This run uses the IHP SG13G2 PDK with a modified .lib file. The gates' delay, capacitance and power values were changed, so the results differ from those of the original IHP SG13G2. The other PDK files (.lef, .gds, wire RC) are unchanged.

$ cat src/rtl/edge_pack_writer.sv
// Binarizes Sobel magnitudes and packs PACK pixels per memory word, with
// per-lane byte enables for partial words and an end-of-frame flush.
module edge_pack_writer #(
    parameter int DATA_WIDTH = 8,
    parameter int ADDR_WIDTH = 16,
    parameter int PACK       = 4
) (
    input  logic                           clk_i,
    input  logic                           rst_ni,
    input  logic                           start_i,
    input  logic [DATA_WIDTH-1:0]          threshold_i,
    input  logic                           pixel_valid_i,
    input  logic [DATA_WIDTH-1:0]          pixel_i,
    input  logic [ADDR_WIDTH-1:0]          pixel_addr_i,
    input  logic                           src_finish_i,
    output logic                           mem_wr_en_o,
    output logic [ADDR_WIDTH-$clog2(PACK)-1:0] mem_addr_o,
    output logic [PACK*DATA_WIDTH-1:0]     mem_data_o,
    output logic [PACK-1:0]                mem_be_o,
    output logic [ADDR_WIDTH:0]            edge_cnt_o,
    output logic                           done_o
);
    localparam int LW  = $clog2(PACK);
    localparam int WAW = ADDR_WIDTH - LW;

    typedef enum logic [1:0] {IDLE, RUN, FLUSH, DONE} state_t;

    state_t                  state_q, state_d;
    logic [DATA_WIDTH-1:0]   thr_q, thr_d;
    logic [PACK*DATA_WIDTH-1:0] buf_q, buf_d;
    logic [PACK-1:0]         be_q, be_d;
    logic [WAW-1:0]          baddr_q, baddr_d;
    logic                    wr_en_q, wr_en_d;
    logic [WAW-1:0]          addr_q, addr_d;
    logic [PACK*DATA_WIDTH-1:0] data_q, data_d;
    logic [PACK-1:0]         obe_q, obe_d;
    logic [ADDR_WIDTH:0]     cnt_q, cnt_d;
    logic                    done_q, done_d;

    logic [LW-1:0]           lane;
    logic [WAW-1:0]          waddr;
    logic                    hit;

    assign lane  = pixel_addr_i[LW-1:0];
    assign waddr = pixel_addr_i[ADDR_WIDTH-1:LW];
    assign hit   = (pixel_i >= thr_q);

    always_comb begin
        state_d = state_q;
        thr_d   = thr_q;
        buf_d   = buf_q;
        be_d    = be_q;
        baddr_d = baddr_q;
        wr_en_d = 1'b0;
        addr_d  = addr_q;
        data_d  = data_q;
        obe_d   = obe_q;
        cnt_d   = cnt_q;
        done_d  = done_q;
        case (state_q)
            IDLE, DONE: begin
                if (start_i) begin
                    state_d = RUN;
                    thr_d   = threshold_i;
                    buf_d   = '0;
                    be_d    = '0;
                    cnt_d   = '0;
                    done_d  = 1'b0;
                end
            end
            RUN: begin
                if (pixel_valid_i) begin
                    // A pixel for another word evicts the partial word first.
                    if (be_q != '0 && waddr != baddr_q) begin
                        wr_en_d = 1'b1;
                        addr_d  = baddr_q;
                        data_d  = buf_q;
                        obe_d   = be_q;
                        buf_d   = '0;
                        be_d    = '0;
                    end
                    for (int k = 0; k < PACK; k++) begin
                        if (lane == LW'(k)) begin
                            buf_d[k*DATA_WIDTH +: DATA_WIDTH] = {DATA_WIDTH{hit}};
                            be_d[k] = 1'b1;
                        end
                    end
                    baddr_d = waddr;
                    // Cannot coincide with an eviction: one lane never fills a word.
                    if (&be_d) begin
                        wr_en_d = 1'b1;
                        addr_d  = waddr;
                        data_d  = buf_d;
                        obe_d   = be_d;
                        buf_d   = '0;
                        be_d    = '0;
                    end
                    if (hit && cnt_q != '1)
                        cnt_d = cnt_q + 1'b1;
                end
                if (src_finish_i)
                    state_d = FLUSH;
            end
            FLUSH: begin
                if (be_q != '0) begin
                    wr_en_d = 1'b1;
                    addr_d  = baddr_q;
                    data_d  = buf_q;
                    obe_d   = be_q;
                end
                buf_d   = '0;
                be_d    = '0;
                state_d = DONE;
                done_d  = 1'b1;
            end
            default: state_d = IDLE;
        endcase
    end

    always_ff @(posedge clk_i or negedge rst_ni) begin
        if (!rst_ni) begin
            state_q <= IDLE;
            thr_q   <= '0;
            buf_q   <= '0;
            be_q    <= '0;
            baddr_q <= '0;
            wr_en_q <= 1'b0;
            addr_q  <= '0;
            data_q  <= '0;
            obe_q   <= '0;
            cnt_q   <= '0;
            done_q  <= 1'b0;
        end else begin
            state_q <= state_d;
            thr_q   <= thr_d;
            buf_q   <= buf_d;
            be_q    <= be_d;
            baddr_q <= baddr_d;
            wr_en_q <= wr_en_d;
            addr_q  <= addr_d;
            data_q  <= data_d;
            obe_q   <= obe_d;
            cnt_q   <= cnt_d;
            done_q  <= done_d;
        end
    end

    assign mem_wr_en_o = wr_en_q;
    assign mem_addr_o  = addr_q;
    assign mem_data_o  = data_q;
    assign mem_be_o    = obe_q;
    assign edge_cnt_o  = cnt_q;
    assign done_o      = done_q;
endmodule
$ cat config.mk
export PLATFORM = ihp-sg13g2
export DESIGN_NAME = edge_pack_writer
export DESIGN_NICKNAME = d
export VERILOG_FILES = /design/src/rtl/edge_pack_writer.sv
export SDC_FILE = /design/constraint.sdc
export NUM_CORES = 1
export LEC_CHECK = 0
export ABC_AREA = 1
export BUFFER_PORTS_ARGS = -buffer_cell sg13g2_buf_2
export CAP_MARGIN = 20
export CELL_PAD_IN_SITES_DETAIL_PLACEMENT = 0
export CELL_PAD_IN_SITES_GLOBAL_PLACEMENT = 1
export CORE_MARGIN = 24
export CORE_UTILIZATION = 30
export DETAILED_ROUTE_END_ITERATION = 16
export HOLD_SLACK_MARGIN = 0.1
export LIB_FILES = /design/modified/sg13g2_stdcell_typ_1p20V_25C.lib
export PLACE_DENSITY_LB_ADDON = 0.12
export SYNTH_ARGS = -nofsm -noshare
export SYNTH_HDL_FRONTEND = slang
export SYNTH_SLANG_ARGS = --single-unit
$ cat constraint.sdc
create_clock -name clk_i -period 2.48 [get_ports clk_i]
set_input_delay 0.496 -clock clk_i [delete_from_list [all_inputs] [get_ports clk_i]]
set_output_delay 0.496 -clock clk_i [all_outputs]
set_load 0.02 [all_outputs]
$ cat ihp-sg13g2_excerpts/config.mk
# Some lines of ihp-sg13g2/config.mk
# The design's config.mk overrides what is set with ?=.
export DONT_USE_CELLS += \
sg13g2_lgcp_1 \
sg13g2_sighold \
sg13g2_slgcp_1 \
sg13g2_dfrbp_2
export CORE_MARGIN ?= 17.5
export PLACE_DENSITY ?= 0.65
export MIN_ROUTING_LAYER    ?= Metal2
export MAX_ROUTING_LAYER    ?= Metal5
$ cat ihp-sg13g2_excerpts/tech.lef
# Some lines of ihp-sg13g2/lef/sg13g2_tech.lef
LAYER Metal1
  TYPE ROUTING ;
  DIRECTION HORIZONTAL ;
  PITCH 0.42 ;
  WIDTH 0.16 ;
END Metal1
LAYER Metal2
  TYPE ROUTING ;
  DIRECTION VERTICAL ;
  PITCH 0.48 ;
  WIDTH 0.20 ;
END Metal2
LAYER Metal3
  TYPE ROUTING ;
  DIRECTION HORIZONTAL ;
  PITCH 0.42 ;
  WIDTH 0.20 ;
END Metal3
LAYER Metal4
  TYPE ROUTING ;
  DIRECTION VERTICAL ;
  PITCH 0.48 ;
  WIDTH 0.20 ;
END Metal4
LAYER Metal5
  TYPE ROUTING ;
  DIRECTION HORIZONTAL ;
  PITCH 0.42 ;
  WIDTH 0.20 ;
END Metal5
# Some lines of ihp-sg13g2/lef/sg13g2_stdcell.lef
SITE CoreSite
  CLASS CORE ;
  SIZE 0.48 BY 3.78 ;
END CoreSite
$ cat ihp-sg13g2_excerpts/setRC.tcl
# Some lines of ihp-sg13g2/setRC.tcl
# Resistance in kohm and capacitance in pF, per um of wire. Final timing uses extracted values instead.
set_layer_rc -layer Metal2 -resistance 2.53519E-03 -capacitance 1.69121E-04
set_layer_rc -layer Metal3 -resistance 1.54329E-03 -capacitance 1.82832E-04
set_layer_rc -layer Metal4 -resistance 6.31424E-04 -capacitance 1.66454E-04
set_layer_rc -layer Metal5 -resistance 6.84051E-04 -capacitance 8.57431E-05
set_wire_rc -signal -resistance 2.07259E-03 -capacitance 1.73072E-04
set_wire_rc -clock -resistance 2.48603E-03 -capacitance 1.44812E-04
$ cat ihp-sg13g2_excerpts/modified/cells.lib
/* modified .lib: these are not the original PDK's values */
/* An excerpt, not the whole library; the values are the modified ones that the flow read. Cells:
   for some kinds of gate, the type with the most instances after synthesis of run 1. Some cells of
   the worst setup path after layout of run 1 are included. Some of that path's arcs have their
   delay table, with only the index points near the path's slews and loads. Where several tables fit
   an arc's edges, the slowest sets its delay; tables that set no delay on this path are left out.
   The other tables are samples, cut to their first index points. Other cells, attributes and tables
   are omitted. */
/* /design/modified/sg13g2_stdcell_typ_1p20V_25C.lib (modified) */
library (sg13g2_stdcell_typ_1p20V_25C) {
  delay_model : table_lookup;
  capacitive_load_unit (1,pf);
  leakage_power_unit : "1pW";
  time_unit : "1ns";
  voltage_unit : "1V";
  nom_voltage : 1.2;
  power_lut_template (POWER_7x7ds1) {
    variable_1 : input_transition_time;
    variable_2 : total_output_net_capacitance;
  }
  lu_table_template (TIMING_DELAY_7x7ds1) {
    variable_1 : input_net_transition;
    variable_2 : total_output_net_capacitance;
  }
  power_lut_template (passive_POWER_7x1ds1) {
    variable_1 : input_transition_time;
  }
  cell (sg13g2_a21oi_1) {
    area : 9.072;
    cell_leakage_power : 121.346;
    pin (Y) {
      direction : "output";
      function : "!((A1*A2)+B1)";
      timing () {
        related_pin : "A1";
        timing_sense : negative_unate;
        timing_type : combinational;
        cell_rise (TIMING_DELAY_7x7ds1) {
          index_1 ("0.0186, 0.0966");
          index_2 ("0.001, 0.0234");
          values ( \
            "0.0309607, 0.117944", \
            "0.0479475, 0.139367" \
          );
        }
      }
    }
    pin (A1) {
      direction : "input";
      capacitance : 0.00241114;
    }
    pin (A2) {
      direction : "input";
      capacitance : 0.00243959;
    }
    pin (B1) {
      direction : "input";
      capacitance : 0.00230263;
    }
  }
  cell (sg13g2_and4_1) {
    area : 14.5152;
    cell_leakage_power : 235.459;
    pin (X) {
      direction : "output";
      function : "(A*B*C*D)";
      timing () {
        related_pin : "A";
        timing_sense : positive_unate;
        timing_type : combinational;
        cell_rise (TIMING_DELAY_7x7ds1) {
          index_1 ("0.0186, 0.0966, 0.174");
          index_2 ("0.001, 0.0234");
          values ( \
            "0.0648563, 0.11209", \
            "0.0820002, 0.129625", \
            "0.0960022, 0.14415" \
          );
        }
      }
    }
    pin (A) {
      direction : "input";
      capacitance : 0.00232237;
    }
    pin (B) {
      direction : "input";
      capacitance : 0.00244587;
    }
    pin (C) {
      direction : "input";
      capacitance : 0.00244137;
    }
    pin (D) {
      direction : "input";
      capacitance : 0.00244917;
    }
  }
  cell (sg13g2_buf_1) {
    area : 7.2576;
    cell_leakage_power : 101.492;
    pin (X) {
      direction : "output";
      function : "A";
    }
    pin (A) {
      direction : "input";
      capacitance : 0.00215022;
    }
  }
  cell (sg13g2_buf_8) {
    area : 23.5872;
    pin (X) {
      direction : "output";
      function : "A";
      timing () {
        related_pin : "A";
        timing_sense : positive_unate;
        timing_type : combinational;
        cell_rise (TIMING_DELAY_7x7ds1) {
          index_1 ("0.0186, 0.0966, 0.174, 0.3294");
          index_2 ("0.001, 0.1872");
          values ( \
            "0.0446963, 0.102969", \
            "0.0749428, 0.134156", \
            "0.0946208, 0.155405", \
            "0.123075, 0.18743" \
          );
        }
      }
    }
    pin (A) {
      direction : "input";
      capacitance : 0.00813749;
    }
  }
  cell (sg13g2_dfrbpq_1) {
    area : 48.9888;
    cell_leakage_power : 541.147;
    pin (Q) {
      direction : "output";
      function : "IQ";
      timing () {
        related_pin : "CLK";
        timing_sense : non_unate;
        timing_type : rising_edge;
        cell_rise (TIMING_DELAY_7x7ds1) {
          index_1 ("0.0186, 0.0966");
          index_2 ("0.001, 0.0234, 0.039");
          values ( \
            "0.110982, 0.157305, 0.188059", \
            "0.137657, 0.184388, 0.215225" \
          );
        }
      }
    }
    pin (CLK) {
      direction : "input";
      capacitance : 0.00276968;
      internal_power () {
        rise_power (passive_POWER_7x1ds1) {
          index_1 ("0.0186, 0.0966, 0.174");
          values ( \
            "0.00618621, 0.00596988, 0.00598466" \
          );
        }
      }
    }
    pin (D) {
      direction : "input";
      capacitance : 0.00141962;
    }
    pin (RESET_B) {
      direction : "input";
      capacitance : 0.00508666;
    }
    ff (IQ,IQN) {
      clear : "RESET_B'";
      clocked_on : "CLK";
      next_state : "D";
    }
  }
  cell (sg13g2_inv_1) {
    area : 5.4432;
    cell_leakage_power : 112.776;
    pin (Y) {
      direction : "output";
      function : "!(A)";
      timing () {
        related_pin : "A";
        timing_sense : negative_unate;
        timing_type : combinational;
        cell_rise (TIMING_DELAY_7x7ds1) {
          index_1 ("0.0186, 0.0966, 0.174");
          index_2 ("0.001, 0.0234");
          values ( \
            "0.0121332, 0.0500892", \
            "0.0235017, 0.0751536", \
            "0.029181, 0.0950077" \
          );
        }
      }
    }
    pin (A) {
      direction : "input";
      capacitance : 0.00283878;
    }
  }
  cell (sg13g2_mux2_1) {
    area : 18.144;
    cell_leakage_power : 224.168;
    pin (X) {
      direction : "output";
      function : "(!S*A0)+(S*A1)";
      timing () {
        related_pin : "A1";
        timing_sense : positive_unate;
        timing_type : combinational;
        cell_rise (TIMING_DELAY_7x7ds1) {
          index_1 ("0.0186, 0.0966");
          index_2 ("0.001, 0.0234");
          values ( \
            "0.0392079, 0.0780065", \
            "0.0566464, 0.0963121" \
          );
        }
      }
    }
    pin (A0) {
      direction : "input";
      capacitance : 0.00272494;
    }
    pin (A1) {
      direction : "input";
      capacitance : 0.00282692;
    }
    pin (S) {
      direction : "input";
      capacitance : 0.0049493;
    }
  }
  cell (sg13g2_nand2_1) {
    area : 7.2576;
    cell_leakage_power : 98.3072;
    pin (Y) {
      direction : "output";
      function : "!(A*B)";
      internal_power () {
        related_pin : "B";
        rise_power (POWER_7x7ds1) {
          index_1 ("0.0186, 0.0966");
          index_2 ("0.001, 0.0234, 0.039");
          values ( \
            "0.00172634, 0.00185691, 0.00183506", \
            "0.00159133, 0.00173643, 0.00174103" \
          );
        }
      }
    }
    pin (A) {
      direction : "input";
      capacitance : 0.00259734;
    }
    pin (B) {
      direction : "input";
      capacitance : 0.00268031;
    }
  }
  cell (sg13g2_nand4_1) {
    area : 10.8864;
    pin (Y) {
      direction : "output";
      function : "!(A*B*C*D)";
      timing () {
        related_pin : "D";
        timing_sense : negative_unate;
        timing_type : combinational;
        cell_fall (TIMING_DELAY_7x7ds1) {
          index_1 ("0.0186, 0.0966, 0.174");
          index_2 ("0.001, 0.0234");
          values ( \
            "0.0713424, 0.224365", \
            "0.0935628, 0.249387", \
            "0.10879, 0.269555" \
          );
        }
      }
    }
    pin (A) {
      direction : "input";
      capacitance : 0.00258393;
    }
    pin (B) {
      direction : "input";
      capacitance : 0.00270931;
    }
    pin (C) {
      direction : "input";
      capacitance : 0.00272616;
    }
    pin (D) {
      direction : "input";
      capacitance : 0.00269941;
    }
  }
  cell (sg13g2_nor2_1) {
    area : 7.2576;
    cell_leakage_power : 73.8019;
    pin (Y) {
      direction : "output";
      function : "!(A+B)";
      timing () {
        related_pin : "B";
        timing_sense : negative_unate;
        timing_type : combinational;
        cell_rise (TIMING_DELAY_7x7ds1) {
          index_1 ("0.0186, 0.0966, 0.174, 0.3294");
          index_2 ("0.001, 0.0234, 0.039");
          values ( \
            "0.0333171, 0.157811, 0.242498", \
            "0.0548192, 0.190997, 0.275778", \
            "0.0664337, 0.222262, 0.308253", \
            "0.0822844, 0.277174, 0.372056" \
          );
        }
      }
    }
    pin (A) {
      direction : "input";
      capacitance : 0.0022197;
    }
    pin (B) {
      direction : "input";
      capacitance : 0.00213091;
    }
  }
  cell (sg13g2_o21ai_1) {
    area : 9.072;
    cell_leakage_power : 124.107;
    pin (Y) {
      direction : "output";
      function : "!((A1+A2)*B1)";
      timing () {
        related_pin : "B1";
        timing_sense : negative_unate;
        timing_type : combinational;
        when : "(!A1 * A2)";
        cell_rise (TIMING_DELAY_7x7ds1) {
          index_1 ("0.0186, 0.0966");
          index_2 ("0.001, 0.0234");
          values ( \
            "0.013892, 0.0550474", \
            "0.0264958, 0.0780457" \
          );
        }
      }
      internal_power () {
        related_pin : "B1";
        rise_power (POWER_7x7ds1) {
          index_1 ("0.0186, 0.0966, 0.174");
          index_2 ("0.001, 0.0234");
          values ( \
            "0.00110473, 0.00143974", \
            "0.00100468, 0.00128577", \
            "0.00110141, 0.00119141" \
          );
        }
      }
    }
    pin (A1) {
      direction : "input";
      capacitance : 0.00256238;
    }
    pin (A2) {
      direction : "input";
      capacitance : 0.00253886;
    }
    pin (B1) {
      direction : "input";
      capacitance : 0.00243932;
    }
  }
  cell (sg13g2_xor2_1) {
    area : 14.5152;
    cell_leakage_power : 295.707;
    pin (X) {
      direction : "output";
      function : "(A^B)";
      timing () {
        related_pin : "B";
        timing_sense : positive_unate;
        timing_type : combinational;
        when : "!A";
        cell_fall (TIMING_DELAY_7x7ds1) {
          index_1 ("0.0186, 0.0966");
          index_2 ("0.001, 0.0234, 0.039");
          values ( \
            "0.0720584, 0.12627, 0.15759", \
            "0.0998384, 0.155335, 0.186923" \
          );
        }
      }
    }
    pin (A) {
      direction : "input";
      capacitance : 0.00396424;
    }
    pin (B) {
      direction : "input";
      capacitance : 0.00354357;
    }
  }
}
The following results are with the modified .lib, not the original.
======== Use of the excerpt's cells after synthesis of run 1 ========
instances and area
  cell                           count  area (um^2)
  o21ai_1                        193    1750.9
  dfrbpq_1                       129    6319.6
  nand2_1                        122    885.4
  inv_1                          97     528.0
  mux2_1                         35     635.0
  buf_1                          30     217.7
  nor2_1                         24     174.2
  a21oi_1                        14     127.0
  xor2_1                         10     145.2
  nand4_1                        5      54.4
  buf_8                          4      94.3
  and4_1                         1      14.5
  types not in the excerpt (15)  73     758.3
  all cells                      737    11704.6

======== Cell delays on the worst setup path of the routed design of run 1 ========
Extracted parasitics: loads include the wires, and delays are computed at the effective capacitance, not at the whole load.
start of the path
  kind .................................... input port to flip-flop
  arrival at the input port ............... 0.4960 ns
arcs
  cell     timing arc  transitions   input wire delay (ns)  slew at the input (ns)  load capacitance (pF)  arc delay (ns)  arrival at the output (ns)
  buf_2    A to X      fall to fall  0.0000                 0.0001                  0.0076                 0.0490          0.5450
  xor2_1   B to X      fall to fall  0.0001                 0.0192                  0.0039                 0.0792          0.6243
  nor3_1   A to Y      fall to rise  0.0000                 0.0391                  0.0097                 0.1511          0.7754
  nand4_1  D to Y      rise to fall  0.0002                 0.1457                  0.0222                 0.2535          1.0291
  o21ai_1  A2 to Y     fall to rise  0.0006                 0.2329                  0.0090                 0.0997          1.1294
  nand4_1  D to Y      rise to fall  0.0001                 0.0783                  0.0136                 0.1760          1.3054
  nor2_1   B to Y      fall to rise  0.0001                 0.1558                  0.0318                 0.2610          1.5664
  buf_8    A to X      rise to rise  0.0005                 0.2617                  0.0505                 0.1270          1.6940
  buf_8    A to X      rise to rise  0.0012                 0.0374                  0.0326                 0.0616          1.7568
  buf_1    A to X      rise to rise  0.0010                 0.0236                  0.0178                 0.0808          1.8386
  nand2_1  B to Y      rise to fall  0.0001                 0.0639                  0.0030                 0.0503          1.8890
  o21ai_1  B1 to Y     fall to rise  0.0000                 0.0315                  0.0043                 0.0223          1.9113
  mux2_1   A1 to X     rise to rise  0.0000                 0.0428                  0.0019                 0.0461          1.9574
at the end point
  arrival ................................. 1.9574 ns
  required time ........................... 2.6756 ns
  slack ................................... 0.7182 ns

The following results are with the modified .lib, not the original.
==> results.sh, run 1 <==
export IMPL_drc=0
export IMPL_metal3WireLength_um=11810
export IMPL_switching_share=0.3294
export IMPL_syn_inst=737
export IMPL_worstSetupPathType="in2reg"
export IMPL_synth_seq_area_share=0.5399
export IMPL_maxCapViolations=0
export IMPL_endpoint_kind="flop"
export IMPL_synthesis_area_um2=11700
export IMPL_row_count=51
export IMPL_clk_pin_slew_worst_paths_ns=0.02
export IMPL_final_max_slew_viol_count=0
export IMPL_io_pins=106
export IMPL_cts_root_buf="buf_8"
export IMPL_violations="max-fanout violations"
export IMPL_start_util=0.3078
export IMPL_worst_path_max_fanout=8
export IMPL_crit_required_ns=2.68
export IMPL_grt_pass1_vias=5826
export IMPL_grtUsageTotal=0.05632
export IMPL_grt_max_degree=17
export IMPL_power_frac_seq=0.346
export IMPL_relSlewSlack=0.8956
export IMPL_most_common_layout_cells="193 x o21ai_1, 129 x dfrbpq_1, 122 x nand2_1"
export IMPL_h_tree_depth=5
export IMPL_clk_latency_ns=0.28
export IMPL_drv_fanout=1
export IMPL_setup_tns_ns=0
export IMPL_fmax_mhz=567.6
export IMPL_yosysTopAreaCell="dfrbpq_1"
export IMPL_grt_pass1_wl_um=39570
export IMPL_vias=5407
export IMPL_tightest_slew_ns=0.2617
export IMPL_antenna_found_initial=0
export IMPL_period_minus_slack_ns=1.762
export IMPL_p_int_uw=4679
export IMPL_drt_pass1_iterations=4
export IMPL_rsz0062_at_grt="no"
export IMPL_final_util=0.3783
export IMPL_hpwlAfterDp_um=19550
export IMPL_p_leak_uw=2.100
export IMPL_synth_area_leaders="dfrbpq_1 54%, o21ai_1 15%, nand2_1 7.6%, mux2_1 5.4%, inv_1 4.5%"
export IMPL_p_switching_uw=2299
export IMPL_die_area_um2=60280
export IMPL_via_per_inst=5.814
export IMPL_cts_buffers=49
export IMPL_ctsLongestPathBuffers=3
export IMPL_cp_arrival_ns=1.96
export IMPL_num_nets_final=968
export IMPL_antenna_left=0
export IMPL_port_buffers=105
export IMPL_gp_congestion=0.5111
export IMPL_syn_avg_cell_area_um2=15.88
export IMPL_die_w_um=245.5
export IMPL_ys_warn_count=1
export IMPL_outcome="complete, but fails checks"
export IMPL_drive_gt1_frac=0.1742
export IMPL_peakVddDrop_v=0.006818
export IMPL_die_h_um=245.5
export IMPL_cts_hold_buf=0
export IMPL_cts_resized_gates=0
export IMPL_rrSetupSlack_ns=0.85
export IMPL_pwr_share_clk=0.361
export IMPL_min_path_type="reg2reg"
export IMPL_syn_nets=774
export IMPL_comb_power_share=0.293
export IMPL_yosysUniqueCellTypes=27
export IMPL_cts_sinks=129
export IMPL_tap_cells=0
export IMPL_setup_violations_final=0
export IMPL_startpoint_type="input pin"
export IMPL_synth_top_area_frac=0.5399
export IMPL_tritoncts="built"
export IMPL_coreArea_um2=38030
export IMPL_wl_per_cell_um=27.38
export IMPL_hold_violations=0
export IMPL_antenna_cells=0
export IMPL_metal2_length_um=13340
export IMPL_clock_skew_ns=0.004413
export IMPL_wl_um=25460
export IMPL_gr_total_overflow=0
export IMPL_timing_final_crit_share=0.7104
export IMPL_p_per_area_nw_per_um2=485.2
export IMPL_syn2layout_area_growth_pct=22.93
export IMPL_final_common_cell="o21ai_1"
export IMPL_cts_post_setup_buffers_inserted=0
export IMPL_routed_wl_metal4_um=320
export IMPL_ys_ff_latch=129
export IMPL_first_iter_violations=168
flip-flops by register name, indices dropped and copies added, names as in the netlist:
register / count
buf_q: 32
mem_data_o: 32
edge_cnt_o: 17
baddr_q: 14
mem_addr_o: 14
thr_q: 8
be_q: 4
mem_be_o: 4
state_q: 2
done_o: 1
mem_wr_en_o: 1
cell families (layout without fill, tap and decap cells):
| family | Yosys count | in the layout | synth area share |
|---|---|---|---|
| multiplexers | 35 | 35 | 0.05426 |
| AO/OA/AOI/OAI | 210 | 210 | 0.1635 |
| XOR/XNOR | 12 | 12 | 0.01488 |
| flip-flops | 129 | 129 | 0.5399 |
| buffers and inverters | 137 | 330 | 0.08123 |
| AND/OR/NAND/NOR | 214 | 214 | 0.1462 |
critical path, stage by stage:
cell	delay, ns
buf_2	0.05
xor2_1	0.08
nor3_1	0.15
nand4_1	0.25
o21ai_1	0.10
nand4_1	0.18
nor2_1	0.26
buf_8	0.13
buf_8	0.06
buf_1	0.08
nand2_1	0.05
o21ai_1	0.02
mux2_1	0.05
per-stage QoR:
| step | std cells | total power (uW) | hold WS, ns | worst slack (ns) | instance area [um2] |
|---|---|---|---|---|---|
| global route | 930 | 7484 | 0.1997 | 0.5458 | 14390 |
| finish | 930 | 6981 | 0.1858 | 0.7182 | 14390 |
| global placement | 880 | 4510 | 0.1824 | 0.4990 | 12880 |
| floorplan | 737 | 3731 | 0.1730 | 0.9329 | 11700 |
| CTS | 930 | 7086 | 0.1896 | 0.7326 | 14390 |
| detailed placement | 880 | 4523 | 0.1857 | 0.4313 | 12880 |
power groups by stage:
stage          Clock (uW)  Sequential [uW]  Combinational [uW]
6_report             2520             2410                2050
3_5_place_dp            0             2430                2090
4_1_cts              2560             2430                2100
5_1_grt              2670             2490                2330
2_1_floorplan           0             2580                1150
3_3_place_gp            0             2430                2080
layout make-up:
cell class	count	area (um2)
clock buffer	49	1504
fill	2427	23640
clock inverter	1	5.443
sequential	129	6320
inverter	98	546.1
multi-input combinational	471	4434
timing repair buffer	182	1579
synth_stat cells:
cell,n
inv_1,97
o21ai_1,193
nor2_1,24
xor2_1,10
a21oi_1,14
nand3b_1,1
mux2_1,35
nor3_1,4
nand4_1,5
a22oi_1,2
and4_1,1
buf_2,2
and2_1,1
a221oi_1,1
buf_1,30
buf_4,2
nor3_2,2
dfrbpq_1,129
inv_8,1
nand3_1,11
buf_8,4
nand2_1,122
nor2b_1,1
xnor2_1,2
nor4_1,1
buf_16,1
nand2b_1,41
worst paths after layout:
path / start / endpoint / cells after the start
setup reg to reg: baddr_q[1] / mem_data_o[25] / 12
min in group asynchronous: rst_ni / mem_addr_o[6] / 1
hold / removal: mem_be_o[3] / mem_be_o[3] / 2
setup / recovery: pixel_addr_i[3] / mem_data_o[25] / 13
max in group asynchronous: rst_ni / mem_data_o[20] / 4
hold reg to reg: mem_be_o[3] / mem_be_o[3] / 2
metal layers:
layer   part of all wire  track usage
Metal2              0.52       0.1341
Metal4             0.013    0.0008509
Metal3              0.46      0.09435
Metal5                 0            0
Note: power is estimated with default switching activity, not from simulation.
==> run 2, diff against run 1 <==
==> constraint.sdc (replaced) <==
create_clock -name clk_i -period 1.7 [get_ports clk_i]
set_input_delay 0.34 -clock clk_i [delete_from_list [all_inputs] [get_ports clk_i]]
set_output_delay 0.34 -clock clk_i [all_outputs]
set_load 0.02 [all_outputs]
The following results are with the modified .lib, not the original.
==> run 2 against run 1 <==
Compared with the run above: the run still ends with max-fanout violations unresolved; register-to-register slack got worse by 0.59 ns; critical path depth grew 1; via count is 0.13% higher; final cell count is 0.65% higher; largest cell class unchanged.
==> results.sh, run 2 (synthesis results as in run 1) <==
export IMPL_fmax_mhz=696.8
export IMPL_die_area_um2=60280
export IMPL_hpwlAfterDp_um=19760
export IMPL_endpoint_kind="flop"
export IMPL_wl_per_cell_um=27.46
export IMPL_r2r_end="mem_data_o[27]"
export IMPL_cts_root_buf="buf_8"
export IMPL_gr_total_overflow=0
export IMPL_fin_area_um2=14500
export IMPL_hold_violations=0
export IMPL_drv_fanout=1
export IMPL_cp_arrival_ns=1.63
export IMPL_worst_path_max_fanout=8
export IMPL_placed_cells=886
export IMPL_die_h_um=245.5
export IMPL_final_max_slew_viol_count=0
export IMPL_first_iter_violations=236
export IMPL_rsz0062_at_grt="no"
export IMPL_cts_resized_gates=0
export IMPL_grt_max_degree=17
export IMPL_grt_pass1_vias=5919
export IMPL_gp_congestion=0.5136
export IMPL_start_util=0.3078
export IMPL_period_minus_slack_ns=1.435
export IMPL_min_path_type="in2reg"
export IMPL_setup_violations_final=0
export IMPL_instances_no_fill=936
export IMPL_tap_cells=0
export IMPL_relSlewSlack=0.8884
export IMPL_r2r_cells=14
export IMPL_violations="max-fanout violations"
export IMPL_clk_latency_ns=0.28
export IMPL_clk_pin_slew_worst_paths_ns=0.02
export IMPL_p_leak_uw=2.080
export IMPL_antenna_found_initial=0
export IMPL_crit_required_ns=1.90
export IMPL_cts_post_setup_buffers_inserted=0
export IMPL_drc=0
export IMPL_port_buffers=105
export IMPL_hold_path_startpoint="threshold_i[1]"
export IMPL_maxCapViolations=0
export IMPL_drive_gt1_frac=0.1838
export IMPL_routed_wl_metal4_um=227
export IMPL_p_per_area_nw_per_um2=708.2
export IMPL_cp_endpoint="mem_data_o[27]"
export IMPL_antenna_cells=0
export IMPL_tritoncts="built"
export IMPL_io_pins=106
export IMPL_cp_startpoint="baddr_q[5]"
export IMPL_final_common_cell="o21ai_1"
export IMPL_timing_rr_start="baddr_q[5]"
export IMPL_startpoint_type="flop"
export IMPL_grtUsageTotal=0.05690
export IMPL_tightest_slew_ns=0.2798
export IMPL_outcome="complete, but fails checks"
export IMPL_cts_hold_buf=0
export IMPL_syn2layout_area_growth_pct=23.92
export IMPL_grt_pass1_wl_um=39990
export IMPL_h_tree_depth=5
export IMPL_timing_hold_ws_ns=0.1855
export IMPL_metal3WireLength_um=11720
export IMPL_peakVddDrop_v=0.007693
export IMPL_most_common_layout_cells="193 x o21ai_1, 129 x dfrbpq_1, 122 x nand2_1"
export IMPL_num_nets_final=974
export IMPL_row_count=51
export IMPL_n_fill_cell=2457
export IMPL_vias=5414
export IMPL_postPlaceCellArea_um2=12990
export IMPL_drt_pass1_iterations=4
export IMPL_die_w_um=245.5
export IMPL_final_util=0.3814
export IMPL_coreArea_um2=38030
export IMPL_antenna_left=0
export IMPL_metal2_length_um=13750
export IMPL_timing_final_crit_share=0.8442
export IMPL_clock_skew_ns=0.006546
export IMPL_via_per_inst=5.784
export IMPL_cts_buffers=49
export IMPL_worstSetupPathType="reg2reg"
export IMPL_rrSetupSlack_ns=0.26
export IMPL_wl_um=25700
export IMPL_p_total_uw=10270
export IMPL_cts_sinks=129
export IMPL_ctsLongestPathBuffers=3
==> run 2: worst min-delay path by stage <==
stage	endpoint	cells after the start	slack, ns
3_3_place_gp	state_q[1]	2	0.18
5_1_grt	thr_q[6]	2	0.16
3_5_place_dp	edge_cnt_o[8]	2	0.19
4_1_cts	thr_q[4]	3	0.16
2_1_floorplan	state_q[1]	2	0.17
6_report	thr_q[1]	3	0.19
==> run 2: power by group <==
group | switching [uW] | internal (uW)
Combinational | 1900 | 1170
Sequential | 357 | 3160
Clock | 1100 | 2580
Total | 3360 | 6910
==> run 2: worst max-delay path, stage by stage, from the launching register on <==
cell and delay (ns):
dfrbpq_1 0.13, inv_1 0.03, nor2_1 0.05, o21ai_1 0.03, nor3_1 0.11, nand4_1 0.14, buf_1 0.11, o21ai_1 0.07
nand4_1 0.16, nor2_1 0.16, buf_8 0.11, buf_8 0.06, buf_1 0.09, o21ai_1 0.05, mux2_1 0.06
==> run 2: final cells by class <==
| cell class | instances | area, um2 | share of cell area |
|---|---|---|---|
| inverter | 98 | 546.1 | 0.03765 |
| sequential | 129 | 6320 | 0.4357 |
| clock buffer | 49 | 1504 | 0.1037 |
| multi-input combinational | 471 | 4434 | 0.3057 |
| timing repair buffer | 188 | 1695 | 0.1168 |
| clock inverter | 1 | 5.443 | 0.0003753 |
==> run 2: per-layer routing <==
layer   up-vias  GRT usage  share of wire
Metal1     2926          -              -
Metal2     2451     0.1357           0.53
Metal3       37    0.09524           0.46
Metal4        0  0.0007091         0.0088
Metal5        -          0              0
==> run 2: per-stage QoR <==
stage / setup slack [ns] / TNS, ns
2_1_floorplan: 0.3089 / 0
3_3_place_gp: -0.008303 / -0.009643
3_5_place_dp: -0.002862 / -0.002862
4_1_cts: 0.2421 / 0
5_1_grt: 0.06925 / 0
6_report: 0.2648 / 0
==> run 3, diff against run 2 <==
==> constraint.sdc (replaced) <==
create_clock -name clk_i -period 1.2 [get_ports clk_i]
set_input_delay 0.24 -clock clk_i [delete_from_list [all_inputs] [get_ports clk_i]]
set_output_delay 0.24 -clock clk_i [all_outputs]
set_load 0.02 [all_outputs]
The following results are with the modified .lib, not the original.
==> run 3 against run 2 <==
Compared with the run above: sequential share of layout area is 4.7 points lower; global-route usage increased by 0.11 points; final cell count rose by 9.5%; clock power grew 42%; register-to-register slack got worse by 0.34 ns; via count up 5.1%; the flow finishes with violations (max-fanout violations, negative setup slack); critical path type unchanged; highest routed layer unchanged.
==> results.sh, run 3 (synthesis results as in run 1) <==
export IMPL_p_int_uw=10930
export IMPL_clk_pin_slew_worst_paths_ns=0.02
export IMPL_worst_path_max_fanout=8
export IMPL_clock_skew_ns=0.005509
export IMPL_cts_root_buf="buf_8"
export IMPL_pwr_share_clk=0.326
export IMPL_power_frac_seq=0.311
export IMPL_setup_slack_ns=-0.07080
export IMPL_wl_per_cell_um=25.99
export IMPL_tap_cells=0
export IMPL_min_path_type="in2reg"
export IMPL_wl_um=26640
export IMPL_n_fill_cell=2340
export IMPL_fmax_mhz=786.9
export IMPL_timing_hold_ws_ns=0.1275
export IMPL_violations="max-fanout violations, negative setup slack"
export IMPL_setup_violations_final=97
export IMPL_startpoint_type="flop"
export IMPL_hpwlAfterDp_um=19960
export IMPL_start_util=0.3078
export IMPL_ctsLongestPathBuffers=3
export IMPL_p_per_area_nw_per_um2=984.6
export IMPL_hold_path_startpoint="start_i"
export IMPL_grt_max_degree=17
export IMPL_most_common_layout_cells="193 x o21ai_1, 122 x dfrbpq_1, 119 x buf_2"
export IMPL_final_util=0.4287
export IMPL_relSlewSlack=0.9190
export IMPL_peakVddDrop_v=0.01162
export IMPL_die_area_um2=60280
export IMPL_grtUsageTotal=0.05803
export IMPL_via_per_inst=5.553
export IMPL_cts_sinks=129
export IMPL_drive_gt1_frac=0.2488
export IMPL_clk_latency_ns=0.28
export IMPL_antenna_cells=0
export IMPL_drc=0
export IMPL_final_common_cell="o21ai_1"
export IMPL_rrSetupSlack_ns=-0.07
export IMPL_row_count=51
export IMPL_comb_power_share=0.363
export IMPL_crit_required_ns=1.39
export IMPL_hold_violations=0
export IMPL_p_switching_uw=5124
export IMPL_die_w_um=245.5
export IMPL_drt_pass1_iterations=4
export IMPL_maxCapViolations=0
export IMPL_num_nets_final=1062
export IMPL_timing_rr_start="baddr_q[4]"
export IMPL_tightest_slew_ns=0.2032
export IMPL_first_iter_violations=203
export IMPL_switching_share=0.3192
export IMPL_grt_pass1_vias=6060
export IMPL_port_buffers=105
export IMPL_drv_fanout=1
export IMPL_timing_final_crit_share=1.059
export IMPL_die_h_um=245.5
export IMPL_antenna_left=0
export IMPL_h_tree_depth=5
export IMPL_syn2layout_area_growth_pct=39.30
export IMPL_cts_buffers=49
export IMPL_rsz0062_at_grt="yes"
export IMPL_tritoncts="built"
export IMPL_io_pins=106
export IMPL_outcome="complete, but fails checks"
export IMPL_r2r_cells=13
export IMPL_p_total_uw=16050
export IMPL_endpoint_kind="flop"
export IMPL_p_leak_uw=1.967
export IMPL_r2r_end="mem_data_o[22]"
export IMPL_cp_arrival_ns=1.46
export IMPL_coreArea_um2=38030
export IMPL_gp_congestion=0.5065
export IMPL_final_max_slew_viol_count=0
export IMPL_vias=5692
export IMPL_grt_pass1_wl_um=40980
export IMPL_hold_depth=4
export IMPL_hold_end="state_q[1]"
export IMPL_antenna_found_initial=0
export IMPL_period_minus_slack_ns=1.271
export IMPL_gr_total_overflow=0
export IMPL_worstSetupPathType="reg2reg"
-- run 3: cell types whose count changed in the layout (fill, tap and decap cells not counted), sizes merged --
cell | previous run | this run
dlygate4sd3 | 0 | 10
buf | 237 | 316
-- run 3: worst max path at each step --
stage          cells past startpoint              to  slack, ns             from
2_1_floorplan                     13  edge_cnt_o[10]      -0.06    edge_cnt_o[0]
3_3_place_gp                      14   mem_addr_o[5]      -0.33  pixel_addr_i[3]
3_5_place_dp                      13   mem_data_o[4]      -0.34  pixel_addr_i[3]
4_1_cts                           13  mem_data_o[19]      -0.09       baddr_q[4]
5_1_grt                           14  mem_data_o[19]      -0.19      baddr_q[10]
6_report                          13  mem_data_o[22]      -0.07       baddr_q[4]
-- run 3: metal layers --
layer | global-route usage | up-vias | routed length [um]
Metal5 | 0 | - | 0
Metal4 | 0 | 0 | 263
Metal3 | 0.09485 | 53 | 11910
Metal2 | 0.1420 | 2541 | 14470
Metal1 | - | 3098 | -
-- run 3: cell type report --
cell class / count / area, um2 / area share
Sequential cell: 129 / 6332 / 0.3884
Multi-Input combinational cell: 471 / 4567 / 0.2801
Timing Repair Buffer: 276 / 3337 / 0.2047
Clock buffer: 50 / 1511 / 0.09270
Inverter: 98 / 551.6 / 0.03383
Clock inverter: 1 / 5.443 / 0.0003339
-- run 3: worst max-delay path, stage by stage (launching register included) --
cell,delay [ns]
dfrbpq_1,0.12
xor2_1,0.08
nor3_2,0.10
nand4_1,0.16
buf_4,0.10
o21ai_1,0.06
nand4_1,0.14
buf_2,0.09
nand2_2,0.03
o21ai_1,0.05
inv_4,0.05
buf_16,0.07
buf_16,0.06
mux2_1,0.08
-- run 3: timing repair --
item,in CTS,in global routing
pin swaps,15,10
setup buffers,18,10
hold endpoints to repair,10,0
hold buffers,10,0
setup endpoints to repair,97,104
gates resized for setup,70,39
-- run 3: stage by stage --
| stage | setup slack [ns] | std cells | instance area, um2 | setup TNS, ns |
|---|---|---|---|---|
| 2_1_floorplan | -0.05586 | 737 | 11850 | -0.6009 |
| 3_3_place_gp | -0.3279 | 939 | 13510 | -22.12 |
| 3_5_place_dp | -0.3430 | 939 | 13510 | -21.63 |
| 4_1_cts | -0.09084 | 1017 | 15880 | -5.836 |
| 5_1_grt | -0.1878 | 1025 | 16300 | -15.64 |
| 6_report | -0.07080 | 1025 | 16300 | -4.111 |
-- run 3: power groups by stage --
| stage | Combinational (uW) | Sequential, uW | Clock [uW] |
|---|---|---|---|
| final | 5830 | 4980 | 5240 |
| after global routing | 6430 | 5140 | 5550 |
| after CTS | 5530 | 5020 | 5330 |
| after detailed placement | 4780 | 5010 | 0 |
| after global placement | 4710 | 5010 | 0 |
| after floorplan | 2510 | 5340 | 0 |
